===== src/rtl/set_pkg.sv =====
// Shared definitions for the SET command scheduler: query modes, scheduler
// states and the geometry part of a queued command.
package set_pkg;

    localparam logic [1:0] MODE_A   = 2'd0;
    localparam logic [1:0] MODE_AND = 2'd1;
    localparam logic [1:0] MODE_XOR = 2'd2;
    localparam logic [1:0] MODE_ILL = 2'd3;

    typedef enum logic [1:0] {
        ST_IDLE  = 2'd0,
        ST_ISSUE = 2'd1,
        ST_WAIT  = 2'd2,
        ST_HOLD  = 2'd3
    } state_t;

    // The tag is appended by the scheduler because its width is a parameter there.
    typedef struct packed {
        logic [23:0] central;
        logic [11:0] radius;
        logic [1:0]  mode;
    } cmd_geom_t;

endpackage


===== src/rtl/set_cmd_fifo.sv =====
// Synchronous command FIFO with registered occupancy; push is ignored when
// full and pop when empty, so callers may drive them unconditionally.
module set_cmd_fifo #(
    parameter int DEPTH = 4,
    parameter int W     = 42
) (
    input  logic                     clk,
    input  logic                     rst,
    input  logic                     i_push,
    input  logic [W-1:0]             i_wdata,
    input  logic                     i_pop,
    output logic [W-1:0]             o_rdata,
    output logic [$clog2(DEPTH):0]   o_level,
    output logic                     o_full,
    output logic                     o_empty
);
    localparam int AW = $clog2(DEPTH);
    localparam int LW = AW + 1;

    logic [W-1:0]  r_mem [DEPTH];
    logic [AW-1:0] r_wr_ptr;
    logic [AW-1:0] r_rd_ptr;
    logic [LW-1:0] r_level;
    logic          w_push;
    logic          w_pop;

    assign o_full  = (r_level == LW'(DEPTH));
    assign o_empty = (r_level == '0);
    assign w_push  = i_push & ~o_full;
    assign w_pop   = i_pop & ~o_empty;
    assign o_rdata = r_mem[r_rd_ptr];
    assign o_level = r_level;

    always_ff @(posedge clk) begin
        if (w_push) begin
            r_mem[r_wr_ptr] <= i_wdata;
        end
    end

    // Pointers wrap naturally because DEPTH is a power of two.
    always_ff @(posedge clk or posedge rst) begin
        if (rst) begin
            r_wr_ptr <= '0;
            r_rd_ptr <= '0;
            r_level  <= '0;
        end else begin
            if (w_push) begin
                r_wr_ptr <= r_wr_ptr + 1'b1;
            end
            if (w_pop) begin
                r_rd_ptr <= r_rd_ptr + 1'b1;
            end
            case ({w_push, w_pop})
                2'b10:   r_level <= r_level + 1'b1;
                2'b01:   r_level <= r_level - 1'b1;
                default: r_level <= r_level;
            endcase
        end
    end

endmodule


===== src/rtl/set_cmd_sched.sv =====
// Issues buffered geometry queries one at a time to the SET engine and returns
// each result with its tag; a watchdog turns a silent engine into an error result.
module set_cmd_sched
    import set_pkg::*;
#(
    parameter int DEPTH   = 4,
    parameter int TAG_W   = 4,
    parameter int TIMEOUT = 255
) (
    input  logic                   clk,
    input  logic                   rst,
    input  logic                   cmd_valid,
    output logic                   cmd_ready,
    input  logic [23:0]            cmd_central,
    input  logic [11:0]            cmd_radius,
    input  logic [1:0]             cmd_mode,
    input  logic [TAG_W-1:0]       cmd_tag,
    output logic                   set_en,
    output logic [23:0]            set_central,
    output logic [11:0]            set_radius,
    output logic [1:0]             set_mode,
    input  logic                   set_busy,
    input  logic                   set_valid,
    input  logic [7:0]             set_candidate,
    output logic                   res_valid,
    input  logic                   res_ready,
    output logic [7:0]             res_candidate,
    output logic [TAG_W-1:0]       res_tag,
    output logic                   res_err,
    output logic [$clog2(DEPTH):0] fifo_level,
    output state_t                 dbg_state
);
    typedef struct packed {
        cmd_geom_t        geom;
        logic [TAG_W-1:0] tag;
    } cmd_t;

    localparam int         CW       = $bits(cmd_t);
    localparam logic [8:0] WD_LIMIT = 9'(TIMEOUT - 1);

    state_t           r_state;
    state_t           w_next;
    logic             w_push;
    logic             w_pop;
    logic             w_fire;
    logic             w_capture;
    logic             w_timeout;
    logic             w_full;
    logic             w_empty;
    logic [CW-1:0]    w_wr_bits;
    logic [CW-1:0]    w_head_bits;
    cmd_t             w_wr;
    cmd_t             w_head;
    logic             r_set_en;
    logic [23:0]      r_central;
    logic [11:0]      r_radius;
    logic [1:0]       r_mode;
    logic [TAG_W-1:0] r_tag;
    logic [8:0]       r_wd;
    logic             r_res_valid;
    logic [7:0]       r_res_cand;
    logic [TAG_W-1:0] r_res_tag;
    logic             r_res_err;

    assign w_wr.geom.central = cmd_central;
    assign w_wr.geom.radius  = cmd_radius;
    assign w_wr.geom.mode    = cmd_mode;
    assign w_wr.tag          = cmd_tag;
    assign w_wr_bits         = w_wr;
    assign w_head            = cmd_t'(w_head_bits);
    assign cmd_ready         = ~w_full;
    assign w_push            = cmd_valid & cmd_ready;

    set_cmd_fifo #(.DEPTH(DEPTH), .W(CW)) u_fifo (
        .clk     (clk),
        .rst     (rst),
        .i_push  (w_push),
        .i_wdata (w_wr_bits),
        .i_pop   (w_pop),
        .o_rdata (w_head_bits),
        .o_level (fifo_level),
        .o_full  (w_full),
        .o_empty (w_empty)
    );

    always_ff @(posedge clk or posedge rst) begin
        if (rst) begin
            r_state <= ST_IDLE;
        end else begin
            r_state <= w_next;
        end
    end

    always_comb begin
        w_next    = r_state;
        w_pop     = 1'b0;
        w_fire    = 1'b0;
        w_capture = 1'b0;
        w_timeout = 1'b0;
        case (r_state)
            ST_IDLE: begin
                if (!w_empty) begin
                    w_pop  = 1'b1;
                    w_next = (w_head.geom.mode == MODE_ILL) ? ST_HOLD : ST_ISSUE;
                end
            end
            ST_ISSUE: begin
                if (!set_busy) begin
                    w_fire = 1'b1;
                    w_next = ST_WAIT;
                end
            end
            ST_WAIT: begin
                if (set_valid) begin
                    w_capture = 1'b1;
                    w_next    = ST_HOLD;
                end else if (r_wd == WD_LIMIT) begin
                    w_timeout = 1'b1;
                    w_next    = ST_HOLD;
                end
            end
            ST_HOLD: begin
                if (res_ready) begin
                    w_next = ST_IDLE;
                end
            end
            default: w_next = ST_IDLE;
        endcase
    end

    // Issue registers only change on a pop, so the engine sees stable operands
    // from issue until the result is captured.
    always_ff @(posedge clk or posedge rst) begin
        if (rst) begin
            r_set_en    <= 1'b0;
            r_central   <= '0;
            r_radius    <= '0;
            r_mode      <= '0;
            r_tag       <= '0;
            r_wd        <= '0;
            r_res_valid <= 1'b0;
            r_res_cand  <= '0;
            r_res_tag   <= '0;
            r_res_err   <= 1'b0;
        end else begin
            r_set_en <= w_fire;
            if (w_pop) begin
                r_central <= w_head.geom.central;
                r_radius  <= w_head.geom.radius;
                r_mode    <= w_head.geom.mode;
                r_tag     <= w_head.tag;
            end
            if (r_state == ST_WAIT && !w_capture && !w_timeout) begin
                r_wd <= r_wd + 1'b1;
            end else begin
                r_wd <= '0;
            end
            if (w_pop && w_head.geom.mode == MODE_ILL) begin
                r_res_valid <= 1'b1;
                r_res_cand  <= '0;
                r_res_tag   <= w_head.tag;
                r_res_err   <= 1'b1;
            end else if (w_capture) begin
                r_res_valid <= 1'b1;
                r_res_cand  <= set_candidate;
                r_res_tag   <= r_tag;
                r_res_err   <= 1'b0;
            end else if (w_timeout) begin
                r_res_valid <= 1'b1;
                r_res_cand  <= '0;
                r_res_tag   <= r_tag;
                r_res_err   <= 1'b1;
            end else if (r_state == ST_HOLD && res_ready) begin
                r_res_valid <= 1'b0;
            end
        end
    end

    assign set_en        = r_set_en;
    assign set_central   = r_central;
    assign set_radius    = r_radius;
    assign set_mode      = r_mode;
    assign res_valid     = r_res_valid;
    assign res_candidate = r_res_cand;
    assign res_tag       = r_res_tag;
    assign res_err       = r_res_err;
    assign dbg_state     = r_state;

endmodule


===== config.mk =====
export PLATFORM = asap7
export DESIGN_NAME = set_cmd_sched
export DESIGN_NICKNAME = d
export VERILOG_FILES = /design/src/rtl/set_pkg.sv /design/src/rtl/set_cmd_fifo.sv /design/src/rtl/set_cmd_sched.sv
export SDC_FILE = /design/constraint.sdc
export NUM_CORES = 1
export LEC_CHECK = 0
export BUFFER_PORTS_ARGS = -buffer_cell BUFx2_ASAP7_75t_R
export CORE_ASPECT_RATIO = 0.8
export CORE_MARGIN = 1.5
export CORE_UTILIZATION = 55
export CORNER = TC
export CTS_BUF_LIST = BUFx4_ASAP7_75t_R BUFx8_ASAP7_75t_R
export CTS_CLUSTER_DIAMETER = 5
export DETAILED_ROUTE_END_ITERATION = 6
export PLACE_DENSITY = 0.81
export SYNTH_ARGS = -nofsm -noshare
export SYNTH_HDL_FRONTEND = slang
export SYNTH_SLANG_ARGS = --single-unit

===== constraint.sdc =====
# times in ps, capacitances in fF
create_clock -name clk -period 300 [get_ports clk]
set_input_delay 45 -clock clk [delete_from_list [all_inputs] [get_ports clk]]
set_output_delay 45 -clock clk [all_outputs]
set_load 5 [all_outputs]

After elaboration in Yosys (flattened, before gate mapping) --
Memories as Yosys holds them, arrays and structs flattened. Cells that the tools add are included.
Storage, ports and cells: register bits after elaboration 75, RAM bits 168, bits of input ports 56, output and inout bits 59, logic and storage cells 82, memories 1
Operators by class: $add $sub $neg 5, equal/unequal tests 12, muxes and demuxes 33, bitwise logic cells 5, reduce and logical (&&, ||, !) cells 12
Memories:
- u_fifo.r_mem | words 4, width 42, read ports 1, clocked after Yosys merged registers in 0, wr ports 1, RTL line set_cmd_fifo.sv:20 | logic [W-1:0] r_mem [DEPTH];
Operators with widths (number):
- $mux W8 | 3
- $mux W1 | 18
- $mux W2 | 6
- $mux W4 | 3
- $add A9 B1 Y9 const B | 1
- $eq A9 B8 Y1 const B | 1
- $mux W9 | 1
- $eq A2 B2 Y1 const B | 4
- $pmux W2 S4 | 1
- $ne A2 B2 Y1 const B | 3
- $pmux W3 S2 | 1
- $add A2 B1 Y2 const B | 2
- $eq A2 B1 Y1 const B | 2
- $logic_and A1 B1 Y1 | 4
- $reduce_and A4 Y1 | 1
- $reduce_bool A4 Y1 | 1
- $add A3 B1 Y3 const B | 1
- $and A1 B1 Y1 | 3
- $eq A3 B3 Y1 const B | 1
- $logic_not A3 Y1 | 1
- $ne A3 B3 Y1 const B | 1
- $reduce_bool A3 Y1 | 1
- $sub A3 B1 Y3 const B | 1
- $logic_not A1 Y1 | 2
- 3 further kinds | 4

Longest topological paths before layout --
Gate-level depths: netlist of run 1.
word-level depth 7, mapped depth 9, depth with buffers taken out 5

Hierarchy --
A second synthesis of run 1 with hierarchy kept.
Unflattened totals: cells, all modules 1220, area, all modules 161.240 um2
By module, submodules not included:
- set_cmd_fifo | instances 1, cells an instance 919, area each 116.115 um2, seq. area each 51.642 um2
- set_cmd_sched | instances 1, cells an instance 301, area each 45.125 um2, seq. area each 25.777 um2

Least setup slack after synthesis of run 1 --
Ideal clock, no wire load.
path type reg-to-reg, from register r_wd[1], to register r_res_tag[3] (netlist: res_tag[3]), library setup time 28.5 ps, arrival time 259.7 ps, data required time 271.5 ps, slack 11.8 ps, stages on the path, launching flop included 6, path buffers 0, clock period less this slack 288.2 ps, cells stage by stage DFFASRHQNx1 > OR5x1 > OR5x2 > AND2x4 > AND2x2 > AOI22x1
On the way: word-level cells in the longest chain between the ends 5
RTL lines:
- start, declared | RTL line set_cmd_sched.sv:59 | logic [8:0] r_wd;
- start signal, assigned | RTL line set_cmd_sched.sv:154 | r_wd <= r_wd + 1'b1;
- $eq A9 B8 Y1 | RTL line set_cmd_sched.sv:117 | end else if (r_wd == WD_LIMIT) begin
- $mux W1 | RTL line set_cmd_sched.sv:117
- $mux W1 | RTL line set_cmd_sched.sv:114 | if (set_valid) begin
- $mux W1 | RTL line set_cmd_sched.sv:100 | case (r_state)
- $reduce_bool A3 Y1 (no source line)
- end signal, assigned | RTL line set_cmd_sched.sv:161 | r_res_tag <= w_head.tag;
- end signal, assigned | RTL line set_cmd_sched.sv:166 | r_res_tag <= r_tag;
- end signal, assigned | RTL line set_cmd_sched.sv:171 | r_res_tag <= r_tag;
- end, declared | RTL line set_cmd_sched.sv:62 | logic [TAG_W-1:0] r_res_tag;
Every way passes these cells. A chain may end at the register's enable or synchronous reset.

Final worst setup path of run 1 --
from register u_fifo.r_level[0] (netlist: u_fifo.o_level[0]), to memory u_fifo.r_mem[2][4]
On the way: word-level cells in the longest chain between the ends 6
RTL lines:
- start, declared | RTL line set_cmd_fifo.sv:23 | logic [LW-1:0] r_level;
- start signal, assigned | RTL line set_cmd_fifo.sv:54 | 2'b10: r_level <= r_level + 1'b1;
- start signal, assigned | RTL line set_cmd_fifo.sv:55 | 2'b01: r_level <= r_level - 1'b1;
- start signal, assigned | RTL line set_cmd_fifo.sv:56 | default: r_level <= r_level;
- $eq A3 B3 Y1 * | RTL line set_cmd_fifo.sv:27 | assign o_full = (r_level == LW'(DEPTH));
- $not A1 Y1 * | RTL line set_cmd_fifo.sv:29, set_cmd_sched.sv:71
- $and A1 B1 Y1 | RTL line set_cmd_sched.sv:72 | assign w_push = cmd_valid & cmd_ready;
- $and A1 B1 Y1 * | RTL line set_cmd_fifo.sv:29 | assign w_push = i_push & ~o_full;
- $mux W1 * | RTL line set_cmd_fifo.sv:35 | if (w_push) begin
- $mux W1 (implied by the code) * | RTL line set_cmd_fifo.sv:36 | r_mem[r_wr_ptr] <= i_wdata;
- end, declared | RTL line set_cmd_fifo.sv:20
Mark *: on every way between the ends. The rest lies on a longest branch, timed or not.

==> metrics.csv, run 1 <==
metric;value;unit
crit_fanout;35;
fmax;3.38;GHz
start_util;0.556;
worstPathArrival;388;ps
portBuffers;114;
clkSlewWorstSetupHoldPaths;17;ps
grt_first_pass_wirelength;4960;microns
setup_viol_count_final;0;
drv_cap;0;
fin_area;188;sq um
die_x;21.8;microns
finalWirelength;3180;microns
drive_above_1_share;0.336;
cts_buffers;30;
finalCriticalPeriod;296;ps
gr-total-overflow;0;
wl_per_cell;2.00;microns
die-area;392;sq um
setup_slack;4.16;ps
fin_cells;1585;
worstReg2RegEnd;u_fifo.r_mem[2][4];
grt_max_degree;80;
slew_violations;0;
place_inst;1371;
dpl_cell_area;167;sq um
drcViolationCount;0;
ys_types;32;
rr_worst_depth;7;
clk_path_buf_depth;3;
tightest_slew;125;ps
ys_top_cells_by_area;DFFHQNx1 (32%), DFFASRHQNx1 (18%), AO21x1 (10%);
antenna_cells;0;
htreeDepth;1;
rrSetupSlack;4;ps
finalPower;5370;uW
crit_path_start_kind;flip-flop;
insertion_delay;102;ps
drt-pass1-iter-count;4;
power_density;28500;nW/um^2
dp_slack;3.35;ps
netlist_instances;1119;
area_delta_synth_final;21.6;%
finalCritPeriodShare;0.986;
rsz0062_at_grt;no;
reg2reg_from;u_fifo.o_level[0];
finClkSkew;8.18;ps
post-dp-hpwl;1960;microns
synth.largest_area_cell;DFFHQNx1;
rows;55;
die_h;18.0;microns
via_per_inst;6.93;
crit_required;392;ps
drt-initial-drc-count;264;
gp_congestion;0.565;
min_to;u_fifo.r_mem[3][3];
cts.sinks;243;
cts_tree;done;
synth.cell_area;155;sq um
grt_pass1_vias;10000;
hold_path.class;input port to flip-flop;
yosysSeqAreaShare;0.500;
io_pins;115;
cts_root_buffer;BUFx4;
avgSynthCellArea;0.138;sq um
hold_violations;0;
status;complete, no violations;
leakagePower;0.143;uW
min_path_cells;4;
irDropWorstVdd;11.4;mV
timing.slew.headroom;0.609;
cp-end-kind;flip-flop;
yosysWarnings;1;
ant_nets;0;
synth_seq_cells;243;
nets;1507;
synthDominantCellAreaShare;0.317;
vias;11000;
fp.coreArea;278;sq um
grtUsageTotal;0.0942;
crit_type;flip-flop to flip-flop;
worstHoldStart;cmd_tag[3];
final.setup.tns;0;ps
flip-flops by register name, indices dropped and copies added, names as in the netlist, 3 cells and up:
signal          count
set_radius         12
u_fifo.o_level      3
u_fifo.r_mem      168
set_central        24
r_tag               4
res_tag             4
res_candidate       8
r_wd                9
how the worst max path moves through the flow:
stage                             startpoint  cells past startpoint  slack [ps]            endpoint
after CTS                 u_fifo.r_rd_ptr[1]                      6           4      set_central[0]
final                      u_fifo.o_level[0]                      7           4  u_fifo.r_mem[2][4]
after global placement               r_wd[4]                      5           7          res_tag[3]
after global routing            dbg_state[1]                      3         0.9        dbg_state[1]
after detailed placement             r_wd[4]                      5           3          res_tag[0]
after floorplan                      r_wd[1]                      5          12          res_tag[3]
layout by cell type (no fill, tap or decap), types with 2 or more instances in the layout:
master	n
DFFASRHQNx1	75
INVx1	97
OA211x2	38
AO21x1	183
NOR2x1	167
AO32x1	8
BUFx3	33
DFFHQNx1	168
NAND2x1	82
OAI21x1	9
TIEHIx1	75
XNOR2x2	7
BUFx2	257
AOI21x1	31
AND3x1	18
OR3x1	22
AND2x2	40
BUFx6f	9
AND2x4	2
INVx4	3
BUFx4	14
AND4x1	20
AO211x2	4
OR2x2	8
AOI22x1	2
INVx3	4
BUFx8	33
AO221x1	21
OA21x2	14
NOR2x2	11
INVx2	7
XOR2x2	2
BUFx10	3
logic make-up (layout without fill, tap and decap cells):
logic type,after synthesis,count (layout),share of synthesized area
and+or+nand+nor,375,375,0.216
buffers and inverters,181,463,0.0691
other,1,75,0.000283
DFF,243,243,0.500
xor gates and xnor gates,9,9,0.00933
AOI/OAI and AO/OA,310,310,0.205
synthesized netlist by cell type:
cell and n:
AND2x2 41, AND2x4 1, AND3x1 19, AND4x1 20, AO211x2 4, AO21x1 183
AO221x1 21, AO32x1 8, AOI21x1 31, AOI22x1 2, BUFx12f 1, BUFx2 62
BUFx3 15, BUFx4f 1, DFFASRHQNx1 75, DFFHQNx1 168, INVx1 101, INVx2 1
NAND2x1 82, NAND2x2 1, NAND3x1 1, NOR2x1 178, OA211x2 38, OA21x2 14
OAI21x1 9, OR2x2 8, OR3x1 22, OR5x1 1, OR5x2 1, TIEHIx1 1
XNOR2x2 7, XOR2x2 2
report_power, final:
| part | internal, uW | switching [uW] | leakage (uW) | total (uW) |
|---|---|---|---|---|
| registers | 1780 | 340 | 0.0515 | 2120 |
| logic | 1170 | 1270 | 0.0811 | 2440 |
| clock network | 461 | 350 | 0.0103 | 811 |
| total | 3410 | 1960 | 0.143 | 5370 |
per-layer routing:
metal / wire length (microns) / share of wire / GRT usage / up-vias
M5: 114 / 0.036 / 0.0236 / 0
M3: 1470 / 0.46 / 0.186 / 682
M7: 0 / 0 / 0 / -
M4: 361 / 0.11 / 0.0232 / 104
M2: 1230 / 0.39 / 0.228 / 5917
M1: - / - / - / 4286
M6: 0 / 0 / 0 / 0
cell type report:
| class | instances | area (sq um) |
|---|---|---|
| fill | 1336 | 90.1 |
| timing repair buffer | 305 | 24.4 |
| inverter | 102 | 4.53 |
| multi-input combinational | 694 | 67.4 |
| sequential | 243 | 77.4 |
| clock buffer | 47 | 7.20 |
| clock inverter | 9 | 0.671 |
| tap | 110 | 3.21 |
| tie | 75 | 3.28 |
timing repair:
item,in CTS,in global routing
pin swaps,1,3
setup endpoints to repair,4,51
setup buffers,8,4
hold endpoints to repair,203,77
resized for setup,0,22
hold buffers,119,26
gates cloned,0,1
stage by stage:
stage          hold WS (ps)   util
2_1_floorplan          51.6      -
3_3_place_gp           57.7  0.601
3_5_place_dp           58.4  0.601
4_1_cts               0.166  0.663
5_1_grt               0.130  0.676
6_report               4.95  0.676
worst max-delay path: stages, from the launching register on:
cell         delay, ps
DFFASRHQNx1         69
NAND2x1             23
BUFx3               21
OA21x2              27
AND3x4              37
BUFx24              30
NOR2x1              23
AO21x1              25
Note: power is estimated with default switching activity, not from simulation.
==> run 2, diff against run 1 <==
--- a/config.mk
+++ b/config.mk
@@ -5,6 +5,7 @@
 export SDC_FILE = /design/constraint.sdc
 export NUM_CORES = 1
 export LEC_CHECK = 0
+export ABC_AREA = 1
 export BUFFER_PORTS_ARGS = -buffer_cell BUFx2_ASAP7_75t_R
 export CORE_ASPECT_RATIO = 0.8
 export CORE_MARGIN = 1.5
==> metrics.csv, run 2 <==
metric;value;unit;change
status;finished, violations left;;was complete, no violations
violations;negative setup slack;;
slew_violations;0;;unchanged
final.setup.tns;-21.1;ps;was 0 ps
fin_util;0.690;;was 0.676
avgSynthCellArea;0.137;sq um;was 0.138 sq um
finClkSkew;9.01;ps;was 8.18 ps
p_int;3360;uW;was 3410 uW
cts.sinks;243;;unchanged
yosys.area_share.adder;0;;unchanged
timing.slew.headroom;0.442;;was 0.609
via_per_inst;6.73;;was 6.93
fmax;3.25;GHz;was 3.38 GHz
gr-total-overflow;0;;unchanged
hold_violations;0;;unchanged
cts_buffers;31;;was 30
ys_async_sr_fraction;0.309;;unchanged
dp_slack;4.43;ps;was 3.35 ps
synth.largest_area_cell;DFFHQNx1;;unchanged
worstReg2RegEnd;set_central[8];;was u_fifo.r_mem[2][4]
die_h;18.2;microns;was 18.0 microns
finalCriticalPeriod;308;ps;was 296 ps
cp-end-kind;flip-flop;;unchanged
grt_pass1_vias;10200;;was 10000
insertion_delay;102;ps;about the same
nets;1567;;was 1507
finalPower;5390;uW;was 5370 uW
hold_slack;4.38;ps;was 4.95 ps
setup_slack;-7.67;ps;was 4.16 ps
ys_top_cells_by_area;DFFHQNx1 (31%), DFFASRHQNx1 (18%), NOR2x1 (11%);;was DFFHQNx1 (32%), DFFASRHQNx1 (18%), AO21x1 (10%)
irDropWorstVdd;9.52;mV;was 11.4 mV
clk_path_buf_depth;3;;unchanged
regMostFlops;u_fifo.r_mem;;unchanged
ys_types;28;;was 32
cts_root_buffer;BUFx4;;unchanged
drt-initial-drc-count;249;;was 264
die_x;22.0;microns;was 21.8 microns
drive_above_1_share;0.324;;was 0.336
yosysSeqAreaShare;0.486;;was 0.500
mostFrequentLayoutCell;BUFx2;;unchanged
yosysWarnings;1;;unchanged
worstPathArrival;385;ps;was 388 ps
crit_fanout;65;;was 35
rr_worst_depth;5;;was 7
gp_congestion;0.554;;was 0.565
synth-main-ff-cell;DFFHQNx1;;unchanged
drcViolationCount;0;;unchanged
yosysMostFrequentCell;NOR2x1;;was AO21x1
finalWirelength;3170;microns;was 3180 microns
grt_first_pass_wirelength;4990;microns;was 4960 microns
final_cell_mix;BUFx2 (268), NOR2x1 (201), AO21x1 (171);;was BUFx2 (257), AO21x1 (183), DFFHQNx1 (168)
synth.cell_area;159;sq um;was 155 sq um
fp.coreArea;282;sq um;was 278 sq um
ant_nets;0;;unchanged
antenna_cells;0;;unchanged
synth-compound-area-share;0.246;;was 0.205
power.share.clock;0.153;;was 0.151
synth_seq_cells;243;;unchanged
synth-xor-area-share;0.00705;;was 0.00933
drv_cap;0;;unchanged
rows;55;;unchanged
rrSetupSlack;-8;ps;was 4 ps
drt-pass1-iter-count;4;;unchanged
setup_viol_count_final;3;;was 0
crit_path_start_kind;flip-flop;;unchanged
synthSimpleGateAreaFrac;0.192;;was 0.216
htreeDepth;1;;unchanged
leakagePower;0.149;uW;was 0.143 uW
cts_tree;done;;unchanged
netlist_instances;1159;;was 1119
area_delta_synth_final;22.4;%;was 21.6%
synthDominantCellAreaShare;0.308;;was 0.317
synth_comb_area_leader;compound AO/OA/AOI/OAI gates;;was simple AND/OR/NAND/NOR gates
largest_reg_flops;168;;unchanged
finalCritPeriodShare;1.03;;was 0.986
combPwrFrac;0.468;;was 0.454
p_seq_frac;0.379;;was 0.395
crit_required;377;ps;was 392 ps
grt_max_degree;66;;was 80
ys_top_cells_by_count;NOR2x1 (202), AO21x1 (171), DFFHQNx1 (168), INVx1 (121), AOI21x1 (102);;was AO21x1 (183), NOR2x1 (178), DFFHQNx1 (168), INVx1 (101), NAND2x1 (82)
power.switching;2030;uW;was 1960 uW
portBuffers;114;;unchanged
setup.worst_path.end;set_central[8];;was u_fifo.r_mem[2][4]
p_sw_frac;0.377;;was 0.364
crit_type;flip-flop to flip-flop;;unchanged
critPathLaunch;u_fifo.r_rd_ptr[1];;was u_fifo.o_level[0]
rsz0062_at_grt;yes;;was no
io_pins;115;;unchanged
post-dp-hpwl;2030;microns;was 1960 microns
start_util;0.564;;was 0.556
clkSlewWorstSetupHoldPaths;16;ps;was 17 ps
die-area;401;sq um;was 392 sq um
hold_path.class;input port to flip-flop;;unchanged
tightest_slew;179;ps;was 125 ps
power_density;27700;nW/um^2;was 28500 nW/um^2
vias;11100;;was 11000
grtUsageTotal;0.0933;;was 0.0942
wl_per_cell;1.92;microns;was 2.00 microns
reg2reg_from;u_fifo.r_rd_ptr[1];;was u_fifo.o_level[0]
==> run 2: cell families after synthesis <==
| kind of cell | Yosys count |
|---|---|
| AO/OA/AOI/OAI | 371 |
| AND/OR/NAND/NOR | 343 |
| flip-flops | 243 |
| buffers and inverters | 194 |
| XOR/XNOR | 7 |
| other | 1 |
==> run 2: power by group through the flow <==
stage / sequential [uW] / combinational [uW] / clock [uW]
6_report: 2050 / 2520 / 823
5_1_grt: 2070 / 2650 / 862
4_1_cts: 2050 / 2470 / 829
3_5_place_dp: 2080 / 2420 / 0
3_3_place_gp: 2070 / 2390 / 0
2_1_floorplan: 2040 / 2060 / 0
==> run 2: cell type report <==
type / count / area, sq um
multi-input cells: 721 / 71.9
clock inverters: 9 / 0.685
well taps: 110 / 3.21
repair buffers: 315 / 25.4
inverters: 124 / 5.54
tie cells: 75 / 3.28
fillers: 1433 / 87.4
flip-flops and latches: 243 / 77.4
clock buffers: 49 / 7.41
==> run 2: metal layers <==
layer  vias up  global-route usage  routed length, microns
M1        4384                   -                       -
M2        5965               0.233                    1270
M3         603               0.184                    1470
M4         116              0.0199                     324
M5           2              0.0186                     104
M6           0                   0                       0
M7           -                   0                       0
==> run 2: what timing repair did <==
| action | 4_1_cts | 5_1_grt |
|---|---|---|
| cloned | 0 | 3 |
| pin swaps | 1 | 2 |
| gates resized for setup | 2 | 29 |
| endpoints found under the hold margin | 208 | 48 |
| setup endpoints to repair | 2 | 78 |
| hold buffers | 133 | 23 |
| setup buffers | 2 | 3 |
==> run 2: per-stage QoR <==
stage | instances | area (sq um)
floorplan | 1233 | 162
global placement | 1424 | 173
detailed placement | 1424 | 173
CTS | 1617 | 191
global route | 1646 | 195
finish | 1646 | 195
==> run 2: how the worst min path moves through the flow <==
stage,from,to,slack (ps),cells after the start
after floorplan,set_busy,set_en,42,1
after global placement,u_fifo.r_mem[1][26],u_fifo.r_mem[1][26],51,1
after detailed placement,u_fifo.r_mem[1][14],u_fifo.r_mem[1][14],52,1
after CTS,cmd_radius[0],u_fifo.r_mem[1][6],0.02,5
after global routing,cmd_tag[0],u_fifo.r_mem[0][0],0.04,5
final,set_valid,res_err,4,4
==> run 2: critical path, cell delays in order (launching register included) <==
cell and delay, ps:
DFFASRHQNx1 65, BUFx3 38, BUFx6f 33, AND2x2 55, AOI21x1 13, AO221x1 31
==> run 3, diff against run 2 <==
--- a/config.mk
+++ b/config.mk
@@ -6,6 +6,7 @@
 export NUM_CORES = 1
 export LEC_CHECK = 0
 export ABC_AREA = 1
+export ABC_CLOCK_PERIOD_IN_PS = 245
 export BUFFER_PORTS_ARGS = -buffer_cell BUFx2_ASAP7_75t_R
 export CORE_ASPECT_RATIO = 0.8
 export CORE_MARGIN = 1.5
@@ -17,4 +18,6 @@
 export PLACE_DENSITY = 0.81
 export SYNTH_ARGS = -nofsm -noshare
 export SYNTH_HDL_FRONTEND = slang
+export SYNTH_HIERARCHICAL = 1
+export SYNTH_MINIMUM_KEEP_SIZE = 0
 export SYNTH_SLANG_ARGS = --single-unit
==> constraint.sdc (replaced) <==
# times in ps, capacitances in fF
create_clock -name clk -period 245 [get_ports clk]
set_input_delay 36.75 -clock clk [delete_from_list [all_inputs] [get_ports clk]]
set_output_delay 36.75 -clock clk [all_outputs]
set_load 5 [all_outputs]
==> metrics.csv, run 3 <==
metric;value;unit;change
cts_root_buffer;BUFx4;;unchanged
ys_top_cells_by_area;DFFHQNx1 (31%), AO21x1 (19%), DFFASRHQNx1 (18%);;was DFFHQNx1 (31%), DFFASRHQNx1 (18%), NOR2x1 (11%)
power_density;36400;nW/um^2;was 27700 nW/um^2
largest_reg_flops;168;;unchanged
crit_required;338;ps;was 377 ps
timing.slew.headroom;0.651;;was 0.442
p_int;5050;uW;was 3360 uW
p_sw_frac;0.363;;was 0.377
worstPathArrival;405;ps;was 385 ps
slew_violations;0;;unchanged
wl_per_cell;2.13;microns;was 1.92 microns
hold_violations;0;;unchanged
synthDominantCellAreaShare;0.313;;was 0.308
yosysMostFrequentCell;AO21x1;;was NOR2x1
synth_seq_cells;243;;unchanged
rr_worst_depth;10;;was 5
gr-total-overflow;0;;unchanged
fin_util;0.776;;was 0.690
status;finished, violations left;;unchanged
fin_cells;1776;;was 1646
cts.sinks;243;;unchanged
antenna_cells;0;;unchanged
netlist_instances;1159;;unchanged
finalCritPeriodShare;1.28;;was 1.03
power.share.clock;0.123;;was 0.153
drt-pass1-iter-count;4;;unchanged
crit_path_start_kind;flip-flop;;unchanged
timing.critical_path.buf_inv;3;;was 2
mostFrequentLayoutCell;AO21x1;;was BUFx2
avgSynthCellArea;0.135;sq um;was 0.137 sq um
clkSlewWorstSetupHoldPaths;16;ps;about the same
cp-end-kind;flip-flop;;unchanged
die_x;21.9;microns;was 22.0 microns
rrSetupSlack;-68;ps;was -8 ps
grt_max_degree;36;;was 66
drcViolationCount;0;;unchanged
ant_nets;0;;unchanged
htreeDepth;1;;unchanged
start_util;0.560;;was 0.564
worstHoldStart;res_ready;;was set_valid
final.setup.tns;-10963;ps;was -21.1 ps
finalCriticalPeriod;313;ps;was 308 ps
place_inst;1447;;was 1424
area_delta_synth_final;38.6;%;was 22.4%
via_per_inst;6.86;;was 6.73
ys_async_sr_fraction;0.309;;unchanged
grt_first_pass_wirelength;5330;microns;was 4990 microns
die-area;396;sq um;was 401 sq um
grtUsageTotal;0.100;;was 0.0933
cp_slowest_cell;DFFASRHQNx1;;unchanged
yosysSeqAreaShare;0.494;;was 0.486
critPathLaunch;u_fifo/o_level[0];;was u_fifo.r_rd_ptr[1]
critPathMaxStageDelay;70;ps;was 65 ps
synth-main-ff-cell;DFFHQNx1;;unchanged
gp_congestion;0.553;;was 0.554
cp_common_cell;NOR2x2;;
grt_pass1_vias;10900;;was 10200
rsz0062_at_grt;yes;;unchanged
reg2reg_from;u_fifo/o_level[0];;was u_fifo.r_rd_ptr[1]
finalWirelength;3780;microns;was 3170 microns
drv_cap;0;;unchanged
min_to;res_valid;;was res_err
setup_slack;-67.6;ps;was -7.67 ps
portBuffers;114;;unchanged
cts_buffers;29;;was 31
vias;12200;;was 11100
clk_path_buf_depth;3;;unchanged
cpLargestDelayFamily;simple AND/OR/NAND/NOR gates;;was buffers and inverters
power.switching;2870;uW;was 2030 uW
leakagePower;0.189;uW;was 0.149 uW
post-dp-hpwl;2000;microns;was 2030 microns
nets;1699;;was 1567
yosysWarnings;33;;was 1
synth.cell_area;157;sq um;was 159 sq um
combPwrFrac;0.544;;was 0.468
ys_types;26;;was 28
fp.coreArea;280;sq um;was 282 sq um
tightest_slew;112;ps;was 179 ps
synth.largest_area_cell;DFFHQNx1;;unchanged
crit_chain;NAND2x2 > NOR2x2 > INVx2 > AND2x4 > OAI21x1 > BUFx3 > NOR2x2 > BUFx12f > NOR2x1 > AO21x2;;was BUFx3 > BUFx6f > AND2x2 > AOI21x1 > AO221x1
regMostFlops;u_fifo/r_mem;;was u_fifo.r_mem
min_path_cells;5;;was 4
insertion_delay;102;ps;about the same
finClkSkew;9.03;ps;was 9.01 ps
violations;negative setup slack;;unchanged
drt-initial-drc-count;241;;was 249
crit_type;flip-flop to flip-flop;;unchanged
ys_top_cells_by_count;AO21x1 (333), NOR2x1 (223), DFFHQNx1 (168), INVx1 (77), DFFASRHQNx1 (75);;was NOR2x1 (202), AO21x1 (171), DFFHQNx1 (168), INVx1 (121), AOI21x1 (102)
irDropWorstVdd;10.7;mV;was 9.52 mV
die_h;18.1;microns;was 18.2 microns
setup_viol_count_final;252;;was 3
cts_tree;done;;unchanged
final_cell_mix;AO21x1 (333), BUFx2 (219), DFFHQNx1 (168);;was BUFx2 (268), NOR2x1 (201), AO21x1 (171)
drive_above_1_share;0.420;;was 0.324
io_pins;115;;unchanged
worstReg2RegEnd;u_fifo/r_mem[2][33];;was set_central[8]
crit_fanout;30;;was 65
fmax;3.20;GHz;was 3.25 GHz
rows;55;;unchanged
p_seq_frac;0.332;;was 0.379
hold_path.class;input port to flip-flop;;unchanged
## run 3: final cells by class
class / count / area (sq um)
inverters: 79 / 3.79
clock inverters: 7 / 0.496
clock buffers: 47 / 7.13
well taps: 110 / 3.21
flip-flops and latches: 243 / 77.4
tie cells: 75 / 3.28
repair buffers: 455 / 46.6
multi-input cells: 760 / 75.3
fillers: 1167 / 62.6
## run 3: per-stage QoR
stage / hold WS (ps) / power (uW) / cell area (sq um) / setup WS (ps)
2_1_floorplan: 30.3 / 5440 / 165 / -70.3
3_3_place_gp: 56.0 / 5800 / 174 / -57.1
3_5_place_dp: 56.8 / 5850 / 174 / -62.4
4_1_cts: 2.35 / 7260 / 204 / -52.0
5_1_grt: 0.996 / 8130 / 217 / -74.4
6_report: 5.52 / 7920 / 217 / -67.6
## run 3: worst register-to-register path, stage delays in order (launching register included)
cell and delay [ps]:
DFFASRHQNx1 70, NAND2x2 25, NOR2x2 13, INVx2 10, AND2x4 20, OAI21x1 23
BUFx3 32, NOR2x2 21, BUFx12f 27, NOR2x1 36, AO21x2 28
## run 3: worst max path at each step
stage                          end  slack (ps)  depth (start not counted)
2_1_floorplan  u_fifo/r_mem[0][21]         -70                          9
3_3_place_gp            res_tag[2]         -57                         11
3_5_place_dp   u_fifo/r_mem[0][30]         -62                          7
4_1_cts        u_fifo/r_mem[2][28]         -52                         10
5_1_grt        u_fifo/r_mem[2][33]         -74                         10
6_report       u_fifo/r_mem[2][33]         -68                         10
## run 3: kinds of logic after synthesis
group / Yosys count / synth area share
xor+xnor: 8 / 0.00819
flops: 243 / 0.494
other cells: 2 / 0.000558
buf+inv: 155 / 0.0629
compound gates: 411 / 0.239
simple gates: 340 / 0.196
## run 3: repair_timing
action / 4_1_cts / 5_1_grt
setup buffers: 24 / 64
pin swaps: 18 / 16
hold buffers: 162 / 0
gates cloned: 18 / 14
hold endpoints to repair: 207 / 0
endpoints found under the setup margin: 277 / 291
resized for setup: 120 / 186
## run 3: power by group through the flow
| stage | Sequential [uW] | Combinational [uW] | Clock [uW] |
|---|---|---|---|
| 2_1_floorplan | 2580 | 2860 | 0 |
| 3_3_place_gp | 2620 | 3180 | 0 |
| 3_5_place_dp | 2620 | 3220 | 0 |
| 4_1_cts | 2600 | 3680 | 976 |
| 5_1_grt | 2650 | 4460 | 1020 |
| 6_report | 2630 | 4310 | 976 |
## run 3: per-layer routing
metal / global-route usage / routed length (microns)
M2: 0.248 / 1380
M7: 0 / 0
M3: 0.203 / 1870
M4: 0.0192 / 431
M6: 0 / 0
M5: 0.0176 / 102
